`config.mk`:
```
export PLATFORM = asap7
export DESIGN_NAME = beam_scan_ctrl
export DESIGN_NICKNAME = d
export VERILOG_FILES = /design/src/rtl/beam_scan_pkg.sv /design/src/rtl/beam_energy_acc.sv /design/src/rtl/beam_scan_ctrl.sv
export SDC_FILE = /design/constraint.sdc
export NUM_CORES = 1
export LEC_CHECK = 0
export BUFFER_PORTS_ARGS = -buffer_cell BUFx4_ASAP7_75t_R
export CAP_MARGIN = 20
export CORE_UTILIZATION = 53
export CORNER = BC
export DETAILED_ROUTE_END_ITERATION = 7
export PLACE_DENSITY = 0.76
export SYNTH_ARGS = -nofsm -noshare
export SYNTH_HDL_FRONTEND = slang
export SYNTH_SLANG_ARGS = --single-unit
```
`constraint.sdc`:
```
# times in ps, capacitances in fF
create_clock -name clk -period 440 [get_ports clk]
set_input_delay 66 -clock clk [delete_from_list [all_inputs] [get_ports clk]]
set_output_delay 66 -clock clk [all_outputs]
set_load 5 [all_outputs]
```
`src/rtl/beam_scan_pkg.sv`:
```
`default_nettype none
// +----------------------------------------------------------------------+
// | beam_scan_pkg                                                        |
// | Shared types, widths and the saturating magnitude helper.            |
// | Rev 1.0                                                              |
// +----------------------------------------------------------------------+
package beam_scan_pkg;

    localparam int SEL_W     = 5;
    localparam int PCM_W_DEF = 19;
    localparam int ACC_W_DEF = 27;

    typedef enum logic [2:0] {
        ST_IDLE    = 3'd0,
        ST_SETTLE  = 3'd1,
        ST_MEASURE = 3'd2,
        ST_COMPARE = 3'd3,
        ST_FINISH  = 3'd4
    } scan_state_t;

    // The lone most-negative code has no positive twin, so it clips to full scale.
    function automatic logic [31:0] sat_abs(input logic signed [31:0] x, input int width);
        logic [31:0] mag;
        mag = x[31] ? 32'(-x) : 32'(x);
        if (mag == (32'd1 << (width - 1))) begin
            mag = mag - 32'd1;
        end
        return mag;
    endfunction

endpackage
`default_nettype wire

```
`src/rtl/beam_energy_acc.sv`:
```
`default_nettype none
// +----------------------------------------------------------------------+
// | beam_energy_acc                                                      |
// | Sums saturated magnitudes of beam samples over a dwell window.       |
// | Rev 1.0                                                              |
// +----------------------------------------------------------------------+
module beam_energy_acc
    import beam_scan_pkg::*;
#(
    parameter int PCM_W = PCM_W_DEF,
    parameter int ACC_W = ACC_W_DEF
) (
    input  logic                    clk,
    input  logic                    rst,
    input  logic                    clear,
    input  logic                    enable,
    input  logic signed [PCM_W-1:0] sample,
    output logic [ACC_W-1:0]        acc
);

    logic [31:0]      w_mag;
    logic [ACC_W-1:0] r_acc;

    assign w_mag = sat_abs(32'(sample), PCM_W);
    assign acc   = r_acc;

    always_ff @(posedge clk) begin
        if (rst || clear) begin
            r_acc <= '0;
        end else if (enable) begin
            r_acc <= r_acc + ACC_W'(w_mag);
        end
    end

endmodule
`default_nettype wire

```
`src/rtl/beam_scan_ctrl.sv`:
```
`default_nettype none
// +----------------------------------------------------------------------+
// | beam_scan_ctrl                                                       |
// | Sweeps steering codes, measures beam energy, steers to the loudest.  |
// | Option macro: BEAM_SCAN_HYST_EN (12.5% switching hysteresis).        |
// | Rev 1.0                                                              |
// +----------------------------------------------------------------------+
module beam_scan_ctrl
    import beam_scan_pkg::*;
#(
    parameter int NUM_DIRS       = 4,
    parameter int SETTLE_SAMPLES = 32,
    parameter int DWELL_SAMPLES  = 256,
    parameter int PCM_W          = PCM_W_DEF,
    parameter int ACC_W          = ACC_W_DEF
) (
    input  logic                    clk,
    input  logic                    rst,
    input  logic                    sample_valid,
    input  logic signed [PCM_W-1:0] beam_sample,
    input  logic                    start,
    input  logic                    continuous,
    input  logic                    manual_en,
    input  logic [SEL_W-1:0]        manual_sel,
    output logic [SEL_W-1:0]        delay_select,
    output logic                    busy,
    output logic                    done,
    output logic [SEL_W-1:0]        best_dir,
    output logic [ACC_W-1:0]        best_energy
);

    localparam int CNT_MAX = (SETTLE_SAMPLES > DWELL_SAMPLES) ? SETTLE_SAMPLES : DWELL_SAMPLES;
    localparam int CNT_W   = $clog2(CNT_MAX + 1);

    scan_state_t      r_state;
    logic [SEL_W-1:0] r_dir;
    logic [SEL_W-1:0] r_run_dir;
    logic [ACC_W-1:0] r_run_best;
    logic [CNT_W-1:0] r_cnt;
    logic [ACC_W-1:0] w_acc;
    logic             w_take;
    logic [SEL_W-1:0] w_win_dir;
    logic [ACC_W-1:0] w_win_e;
    logic [SEL_W-1:0] w_new_dir;
    logic [ACC_W-1:0] w_new_e;

    // Accumulator is held clear throughout SETTLE so each dwell starts from zero.
    beam_energy_acc #(
        .PCM_W (PCM_W),
        .ACC_W (ACC_W)
    ) u_acc (
        .clk    (clk),
        .rst    (rst),
        .clear  (r_state == ST_SETTLE),
        .enable (!manual_en && (r_state == ST_MEASURE) && sample_valid),
        .sample (beam_sample),
        .acc    (w_acc)
    );

    assign w_take    = (r_dir == '0) || (w_acc > r_run_best);
    assign w_win_dir = w_take ? r_dir : r_run_dir;
    assign w_win_e   = w_take ? w_acc : r_run_best;

`ifdef BEAM_SCAN_HYST_EN
    logic [ACC_W-1:0] r_dir_e [NUM_DIRS];
    logic             r_have_best;
    logic [ACC_W-1:0] w_old_e;
    logic [ACC_W:0]   w_thresh;
    logic             w_switch;

    // Energy seen this sweep at the direction currently being steered to.
    always_comb begin
        w_old_e = '0;
        for (int i = 0; i < NUM_DIRS; i++) begin
            if (best_dir == SEL_W'(i)) begin
                w_old_e = r_dir_e[i];
            end
        end
        if (best_dir == r_dir) begin
            w_old_e = w_acc;
        end
    end

    assign w_thresh  = (ACC_W+1)'(best_energy) + (ACC_W+1)'(best_energy >> 3);
    assign w_switch  = !r_have_best || ((ACC_W+1)'(w_win_e) > w_thresh);
    assign w_new_dir = w_switch ? w_win_dir : best_dir;
    assign w_new_e   = w_switch ? w_win_e : w_old_e;

    always_ff @(posedge clk) begin
        if (rst) begin
            for (int i = 0; i < NUM_DIRS; i++) begin
                r_dir_e[i] <= '0;
            end
            r_have_best <= 1'b0;
        end else if (!manual_en && (r_state == ST_COMPARE)) begin
            for (int i = 0; i < NUM_DIRS; i++) begin
                if (r_dir == SEL_W'(i)) begin
                    r_dir_e[i] <= w_acc;
                end
            end
            if (r_dir == SEL_W'(NUM_DIRS - 1)) begin
                r_have_best <= 1'b1;
            end
        end
    end
`else
    assign w_new_dir = w_win_dir;
    assign w_new_e   = w_win_e;
`endif

    always_ff @(posedge clk) begin
        if (rst) begin
            r_state      <= ST_IDLE;
            r_dir        <= '0;
            r_run_dir    <= '0;
            r_run_best   <= '0;
            r_cnt        <= '0;
            delay_select <= '0;
            busy         <= 1'b0;
            done         <= 1'b0;
            best_dir     <= '0;
            best_energy  <= '0;
        end else begin
            done <= 1'b0;
            if (manual_en) begin
                r_state      <= ST_IDLE;
                r_cnt        <= '0;
                busy         <= 1'b0;
                delay_select <= manual_sel;
            end else begin
                unique case (r_state)
                    ST_IDLE: begin
                        delay_select <= best_dir;
                        if (start) begin
                            r_state      <= ST_SETTLE;
                            r_dir        <= '0;
                            r_cnt        <= '0;
                            delay_select <= '0;
                            busy         <= 1'b1;
                        end
                    end
                    ST_SETTLE: begin
                        if (sample_valid) begin
                            if (r_cnt == CNT_W'(SETTLE_SAMPLES - 1)) begin
                                r_cnt   <= '0;
                                r_state <= ST_MEASURE;
                            end else begin
                                r_cnt <= r_cnt + CNT_W'(1);
                            end
                        end
                    end
                    ST_MEASURE: begin
                        if (sample_valid) begin
                            if (r_cnt == CNT_W'(DWELL_SAMPLES - 1)) begin
                                r_cnt   <= '0;
                                r_state <= ST_COMPARE;
                            end else begin
                                r_cnt <= r_cnt + CNT_W'(1);
                            end
                        end
                    end
                    ST_COMPARE: begin
                        r_run_best <= w_win_e;
                        r_run_dir  <= w_win_dir;
                        // Publish on the last compare so done is high during FINISH.
                        if (r_dir == SEL_W'(NUM_DIRS - 1)) begin
                            r_state      <= ST_FINISH;
                            done         <= 1'b1;
                            best_dir     <= w_new_dir;
                            best_energy  <= w_new_e;
                            delay_select <= w_new_dir;
                        end else begin
                            r_state      <= ST_SETTLE;
                            r_dir        <= r_dir + SEL_W'(1);
                            delay_select <= r_dir + SEL_W'(1);
                        end
                    end
                    ST_FINISH: begin
                        if (continuous) begin
                            r_state      <= ST_SETTLE;
                            r_dir        <= '0;
                            r_cnt        <= '0;
                            delay_select <= '0;
                        end else begin
                            r_state <= ST_IDLE;
                            busy    <= 1'b0;
                        end
                    end
                    default: r_state <= ST_IDLE;
                endcase
            end
        end
    end

endmodule
`default_nettype wire

```
==> summary.txt, run 1 <==
Status = finished, final reports clean
Area growth syn-to-layout = 8.06%
WP buf/inv = 2
CTS Buf Count = 17
Synth Instances = 1123
P_leak = 103 nW
DRC viols = 0
Clock slew at reported path FFs = 11 ps
Finished Layout Cells = 1280
Fillers = 1276
PostCTS Resize Cnt = 0
Ys async rst share = 0
TritonCTS clock tree = done
Post-layout instance area = 146 µm²
Worst path most repeated cell = OR4x1
I/O pins = 69
Total of max-cap violations = 0
# hold bufs at CTS = 0
Crit Path Category = reg2reg
Area after DPL = 140 µm²
Yosys warns = 1
Routed wire length = 2650 µm
Share of the synthesized area in the top cell type = 0.249
Layout net count = 1183
Sequential cell area = 33.5 µm²
Routability cong. = 0.558
Critical path's slowest cell = DFFHQNx1
Most common cell in the netlist = INVx1
Clock Sinks = 115
Initial DRC count = 233
Inserted Diodes = 0
Worst-Skew Late Latency = 62 ps
Root Driver = BUFx4
DP HPWL = 1960 µm
Die width = 18.0 µm
Dominant cell type by area after synthesis = DFFHQNx1
Crit path capture type = flop
Core Footprint = 249 µm²
CP Data Arrival Time = 428 ps
Synth Cell Area = 135 µm²
Clk_skew = 4.67 ps
DP Cell Count = 1249
Max Buffers Root-to-Sink = 2
Number of global-route vias before repair = 9055
Synth cell count leaders = INVx1, AO21x1, DFFHQNx1
Site Rows = 58
Most used DFF post-synth = DFFHQNx1
Period minus WS final = 372 ps
Max-slew violations = 0
Final period utilization = 0.847
Setup Fix Bufs, Post-CTS = 0
Hold crit path type = reg2reg
Global-route wire length before repair = 4350 µm
Clock H-tree levels = 4
DIE AREA = 322 µm²
Worst Tran Pin Value = 125 ps
Unique cell type count in the Yosys netlist = 55
Die height = 18.0 µm
Overall routing resource usage = 0.0991
CP Launch Type = flop
CP required = 495 ps
R2R Setup Slk = 68 ps
RSZ-0062 raised after global routing = false
Maximum vdd ir drop = 4.14 mV
Rel. slew slack = 0.609
GRT Residual Overflow = 0
Starting Density = 0.543
Share of layout cells above drive strength 1 = 0.381
Power Total = 1.13 mW
Largest stage delay on the critical path = 57 ps
Max Freq = 2.68 GHz
Synthesized area per cell = 0.120 µm²
Final setup fails = 0
Wire length per cell = 2.07 µm
Power Density = 7740 nW/µm²
Worst-path fanout max = 64
Syn Nets = 1154
DR pass1 iterations = 4
DR vias/cell = 7.95
Final ANT Viol Nets = 0
CP delay by family, top = simple AND/OR/NAND/NOR gates
Port bufs = 68
Seq cells post-synth = 115
Multi-input gate area = 87.7 µm²
Sequential fraction of the synthesis area = 0.249
Synth top area cells = DFFHQNx1, OA211x2, AO21x1
Vias = 10175
CP Cell Sequence = INVx1 -> AO22x1 -> OR2x2 -> OR4x1 -> OR5x1 -> OR4x1 -> NAND2x1 -> OAI21x1 -> BUFx3 -> AO21x1 -> OA211x2
Hold Vio Cnt, Final = 0
Pin count of the biggest net entering global routing = 65
## layout by cell type, fill, tap and decap left out, types with 14 or more instances in the layout
cell and n:
AND3x1 41, NAND2x1 43, NOR2x1 32, DFFHQNx1 115, AO21x1 123, OR3x1 28
BUFx3 28, OAI21x1 25, BUFx4 69, XNOR2x2 36, OA211x2 103, OR4x1 19
OR2x2 15, BUFx10 16, AO22x1 14, OA21x2 36, INVx1 137, AOI21x1 48
AND2x2 58
## metrics by stage
step	hold WS (ps)	setup TNS, ps	worst slack, ps	util
after floorplan	34.3	-157	-19.8	-
after global routing	34.3	0	60.3	0.586
after CTS	35.8	0	70.3	0.586
final	35.6	0	67.5	0.586
after detailed placement	35.6	0	7.55	0.564
after global placement	35.3	0	10.3	0.564
## area by class of cell
class | count | share of cell area
inverters | 138 | 0.0415
well taps | 116 | 0.0232
clock inverters | 5 | 0.00250
repair buffers | 97 | 0.0654
flip-flops and latches | 115 | 0.230
clock buffers | 26 | 0.0360
multi-input cells | 783 | 0.601
## path summary, 6_finish.rpt
path                                      start  cells past startpoint               to
worst max register to register     u_acc.acc[6]                     11     r_run_dir[3]
worst min register to register  best_energy[26]                      1  best_energy[26]
worst min-delay path            best_energy[26]                      1  best_energy[26]
worst max-delay path               u_acc.acc[6]                     11     r_run_dir[3]
## kinds of logic (layout without fill, tap and decap cells)
group	Yosys count	count (layout)	synth area share
flops	115	115	0.249
fa+ha+maj	7	7	0.00735
compound gates	423	423	0.363
buf+inv	225	266	0.102
xor+xnor	53	53	0.0637
simple gates	300	300	0.216
## power by group
group	switching (mW)	total [mW]	leakage [nW]	internal [mW]
Combinational	0.114	0.218	78.6	0.104
Clock	0.173	0.508	5.21	0.335
Sequential	0.00377	0.403	19.0	0.399
Total	0.291	1.13	103	0.838
## flip-flops by register name (all words and copies together), names as in the netlist
name          count
best_energy      27
u_acc.acc        27
r_run_dir         5
done              1
r_cnt             9
best_dir          5
delay_select      5
busy              1
r_state           3
r_run_best       27
r_dir             5
## worst reg2reg max path, stage delays in order (launching register included)
cell and delay [ps]:
DFFHQNx1 57, INVx1 31, AO22x1 27, OR2x2 17
OR4x1 27, OR5x1 37, OR4x1 30, NAND2x1 12
OAI21x1 11, BUFx3 48, AO21x1 45, OA211x2 26
## metal layers
layer,track usage,wire length (µm),share of wire
M7,0,0,0
M3,0.202,1310,0.49
M6,0,0,0
M2,0.246,1100,0.41
M5,0.0142,26,0.0098
M4,0.0178,218,0.082
Power figures use the tool's default switching activity.
==> run 2: changes to the inputs <==
clock period = 310 ps   (was 440 ps; I/O delays follow)
==> run 2 against run 1 <==
The flow now finishes with violations (setup timing). Flip-flop and latch count did not move. Clock-buffer cell count rose by 5. Sequential power rose by 42%. Critical path depth rose by 6. Sequential share of layout area fell by 1.8 points. First-iteration DRC count rose by 3.4%. Largest cell class unchanged. Highest routed layer unchanged.
==> summary.txt, run 2 (synthesized netlist as in run 1, its figures left out) <==
DIE AREA = 322 µm²
Power Total = 1.76 mW
Commonest non-fill, non-tap cell in the layout = BUFx3
Crit path capture type = flop
CP Data Arrival Time = 389 ps
TritonCTS clock tree = done
Clk_skew = 5.17 ps
Area after DPL = 151 µm²
Layout net count = 1302
Vias = 10667
Site Rows = 58
Hold crit path type = in2reg
CTS Buf Count = 17
Routability cong. = 0.566
Final ANT Viol Nets = 0
Status = finished with violations
Final period utilization = 1.08
Initial DRC count = 241
Inserted Diodes = 0
Port bufs = 68
DRC viols = 0
Place WS = -96.7 ps
Global-route wire length before repair = 4460 µm
Overall routing resource usage = 0.102
Crit Path Category = in2reg
Hold Vio Cnt, Final = 0
Wire length per cell = 1.95 µm
Clock H-tree levels = 4
Area growth syn-to-layout = 17.3%
Power Density = 11100 nW/µm²
Post-layout instance area = 158 µm²
DR vias/cell = 7.62
DR pass1 iterations = 4
GRT Residual Overflow = 0
Clock slew at reported path FFs = 10 ps
Clock Sinks = 115
Worst-path fanout max = 4
Root Driver = BUFx4
Total of max-cap violations = 0
Maximum vdd ir drop = 7.18 mV
Rel. slew slack = 0.657
DP HPWL = 2040 µm
Starting Density = 0.543
Die height = 18.0 µm
Die width = 18.0 µm
Final setup fails = 11
Failing checks = setup timing
Pin count of the biggest net entering global routing = 39
P_leak = 118 nW
Worst-Skew Late Latency = 62 ps
CP required = 363 ps
Routed wire length = 2730 µm
Final WS setup = -25.8 ps
Share of layout cells above drive strength 1 = 0.440
Number of global-route vias before repair = 9513
Period minus WS final = 336 ps
# hold bufs at CTS = 0
Max-slew violations = 0
RSZ-0062 raised after global routing = true
Worst Tran Pin Value = 110 ps
Max Buffers Root-to-Sink = 2
Core Footprint = 249 µm²
Max Freq = 2.98 GHz
CP Launch Type = input port
Most frequent cells in the layout = BUFx3, INVx1, AO21x1
I/O pins = 69
==> run 2: path summary, 6_finish.rpt <==
check | from | endpoint | depth (start not counted) | slack [ps]
setup / recovery | beam_sample[11] | u_acc.acc[16] | 17 | -26
setup reg to reg | u_acc.acc[0] | u_acc.acc[16] | 14 | 1
hold reg to reg | best_energy[21] | best_energy[21] | 1 | 36
hold / removal | rst | r_run_dir[2] | 2 | 16
==> run 2: metal layers <==
layer / vias up / GRT usage / wire length [µm]
M7: - / 0 / 0
M5: 0 / 0.0176 / 39
M1: 4301 / - / -
M6: 0 / 0 / 0
M3: 551 / 0.204 / 1340
M4: 36 / 0.0230 / 259
M2: 5779 / 0.251 / 1090
==> run 2: power by group <==
part / internal, mW / leakage, nW / switching (mW)
sequential: 0.567 / 19.0 / 0.00472
combinational: 0.178 / 93.1 / 0.170
clock: 0.601 / 6.40 / 0.242
==> run 2: repair_timing <==
item	4_1_cts	5_1_grt
setup endpoints to repair	15	15
hold endpoints to repair	0	0
setup buffers	0	2
cloned	0	0
gates resized for setup	18	5
pin swaps	17	12
==> run 2: per-stage QoR <==
step	instances	TNS, ps	hold WS (ps)	util
detailed placement	1366	-1549	35.5	0.607
global placement	1366	-1487	35.3	0.607
CTS	1398	-283	15.1	0.635
floorplan	1123	-1834	34.3	-
global route	1400	-310	14.7	0.636
finish	1400	-258	15.6	0.636
==> run 2: worst max-delay path, cell delays in order <==
cell      delay, ps
BUFx6f            9
OR4x2            32
OR4x1            35
NOR2x1           13
OA21x2           20
FAx1             19
OA211x2          32
OR4x1            26
AO32x1           27
AO21x2           20
AOI22x1          17
BUFx3            17
AOI21x1          12
OAI21x1          14
BUFx3            15
AOI211x1         13
AO31x2           18
==> run 2: area by class of cell <==
| type | instances | area, µm² |
|---|---|---|
| fill | 1291 | 90.4 |
| multi-input combinational | 783 | 87.7 |
| sequential | 115 | 33.5 |
| timing repair buffer | 216 | 20.8 |
| clock buffer | 31 | 6.60 |
| inverter | 138 | 6.07 |
| tap | 116 | 3.38 |
| clock inverter | 1 | 0.0729 |
==> run 3: changes to the inputs <==
--- a/config.mk
+++ b/config.mk
@@ -12,3 +12,3 @@
 export DETAILED_ROUTE_END_ITERATION = 7
-export PLACE_DENSITY = 0.76
+export PLACE_DENSITY = 0.73
 export SYNTH_ARGS = -nofsm -noshare
==> constraint.sdc (replaced) <==
# times in ps, capacitances in fF
create_clock -name clk -period 340 [get_ports clk]
set_input_delay 51 -clock clk [delete_from_list [all_inputs] [get_ports clk]]
set_output_delay 51 -clock clk [all_outputs]
set_load 0.5 [all_outputs]
==> run 3 against run 2 <==
The flow now finishes without violations. Critical path depth shrank 2. Sequential power shrank 8.9%. Sequential share of layout area grew 0.38 points. Combinational power shrank 11%. Clock skew grew 0.31 ps. Total power shrank 13%. Hold slack gained 4.7 ps. Register-to-register slack gained 17 ps. Utilization shrank 1.2 points. Design area shrank 1.8%.
==> summary.txt, run 3 (synthesized netlist as in run 1, its figures left out) <==
DP HPWL = 2040 µm
Routed wire length = 2730 µm
DR pass1 iterations = 4
CP Cell Sequence = BUFx6f -> OR3x4 -> OR4x1 -> NOR2x1 -> OA21x2 -> FAx1 -> OA211x2 -> OR4x1 -> AO32x1 -> AO21x2 -> AOI22x1 -> AND3x4 -> OA211x2 -> XNOR2x1 -> AND2x4
Critical path's slowest cell = OR4x1
I/O pins = 69
Global-route wire length before repair = 4430 µm
Fin util = 0.625
Max Freq = 2.96 GHz
Fin Hold WS = 20.3 ps
Final ANT Viol Nets = 0
Routability cong. = 0.564
Site Rows = 58
Layout net count = 1281
Clk_skew = 5.47 ps
Die width = 18.0 µm
Power Density = 9840 nW/µm²
CP required = 390 ps
Overall routing resource usage = 0.101
M2 WL = 1110 µm
Period minus WS final = 337 ps
WL M4 = 239 µm
Clock slew at reported path FFs = 10 ps
Rel. slew slack = 0.654
Max-slew violations = 0
Hold crit path type = in2reg
GRT Residual Overflow = 0
CP Data Arrival Time = 387 ps
CTS Buf Count = 17
Maximum vdd ir drop = 6.88 mV
M3 routed WL = 1360 µm
Crit path capture type = flop
Status = finished, final reports clean
Die height = 18.0 µm
Post-layout instance area = 155 µm²
P_leak = 114 nW
Worst-path fanout max = 7
Hold Vio Cnt, Final = 0
# hold bufs at CTS = 0
Final setup fails = 0
Total of max-cap violations = 0
Port bufs = 68
Worst Tran Pin Value = 111 ps
Wire length per cell = 1.99 µm
Pin count of the biggest net entering global routing = 40
Sum Neg Setup Slack = 0 ps
TritonCTS clock tree = done
Root Driver = BUFx4
DRC viols = 0
Area growth syn-to-layout = 15.1%
Most frequent cells in the layout = INVx1, AO21x1, BUFx3
Power Total = 1.53 mW
CP Launch Type = input port
DR vias/cell = 7.72
Area after DPL = 149 µm²
Commonest non-fill, non-tap cell in the layout = INVx1
Number of global-route vias before repair = 9378
Core Footprint = 249 µm²
Clock Sinks = 115
Share of layout cells above drive strength 1 = 0.428
DIE AREA = 322 µm²
Largest stage delay on the critical path = 33 ps
Inserted Diodes = 0
Crit Path Category = in2reg
Worst-Skew Late Latency = 62 ps
RSZ-0062 raised after global routing = true
Initial DRC count = 266
Final period utilization = 0.993
Max Buffers Root-to-Sink = 2
Starting Density = 0.543
Vias = 10634
Clock H-tree levels = 4
==> run 3: what timing repair did <==
| action | 4_1_cts | 5_1_grt |
|---|---|---|
| setup endpoints to repair | 6 | 8 |
| gates resized for setup | 20 | 0 |
| gates cloned | 0 | 0 |
| pin swaps | 16 | 9 |
| setup buffers | 1 | 1 |
==> run 3: path summary, 6_finish.rpt <==
path	startpoint	endpoint	slack [ps]	cells after the start
worst min register to register	best_energy[25]	best_energy[25]	35	1
worst max register to register	u_acc.acc[4]	delay_select[3]	18	12
worst max-delay path	beam_sample[1]	u_acc.acc[26]	3	15
worst min-delay path	rst	best_dir[1]	20	2
==> run 3: report_power, final <==
group	total (mW)	switching, mW	internal, mW	leakage [nW]
Clock	0.696	0.223	0.473	5.63
Combinational	0.311	0.151	0.160	89.8
Sequential	0.521	0.00430	0.517	19.0
==> run 3: layer usage <==
metal  vias to the layer above  part of all wire  GRT usage
M1                        4255                 -          -
M2                        5828              0.41      0.248
M3                         523              0.50      0.209
M4                          28             0.087     0.0194
M5                           0            0.0077     0.0134
M6                           0                 0          0
M7                           -                 0          0
==> run 3: critical path: cells and delay by family <==
family | cells | cell delay (ps)
AO/OA/AOI/OAI | 6 | 139
XOR/XNOR | 1 | 17
adder cells (fa/ha/maj) | 1 | 19
buffers and inverters | 1 | 9
AND/OR/NAND/NOR | 6 | 147
==> run 3: final cells by class <==
class	count	area (µm²)
clock buffers	26	5.64
clock inverters	4	0.292
fillers	1321	93.3
inverters	138	6.05
multi-input cells	783	87.7
flip-flops and latches	115	33.5
well taps	116	3.38
repair buffers	195	18.7
==> run 3: stage by stage <==
step | setup slack (ps) | std cells
floorplan | -104 | 1123
global placement | -65.4 | 1345
detailed placement | -67.7 | 1345
CTS | -0.798 | 1376
global route | -3.59 | 1377
finish | 2.50 | 1377
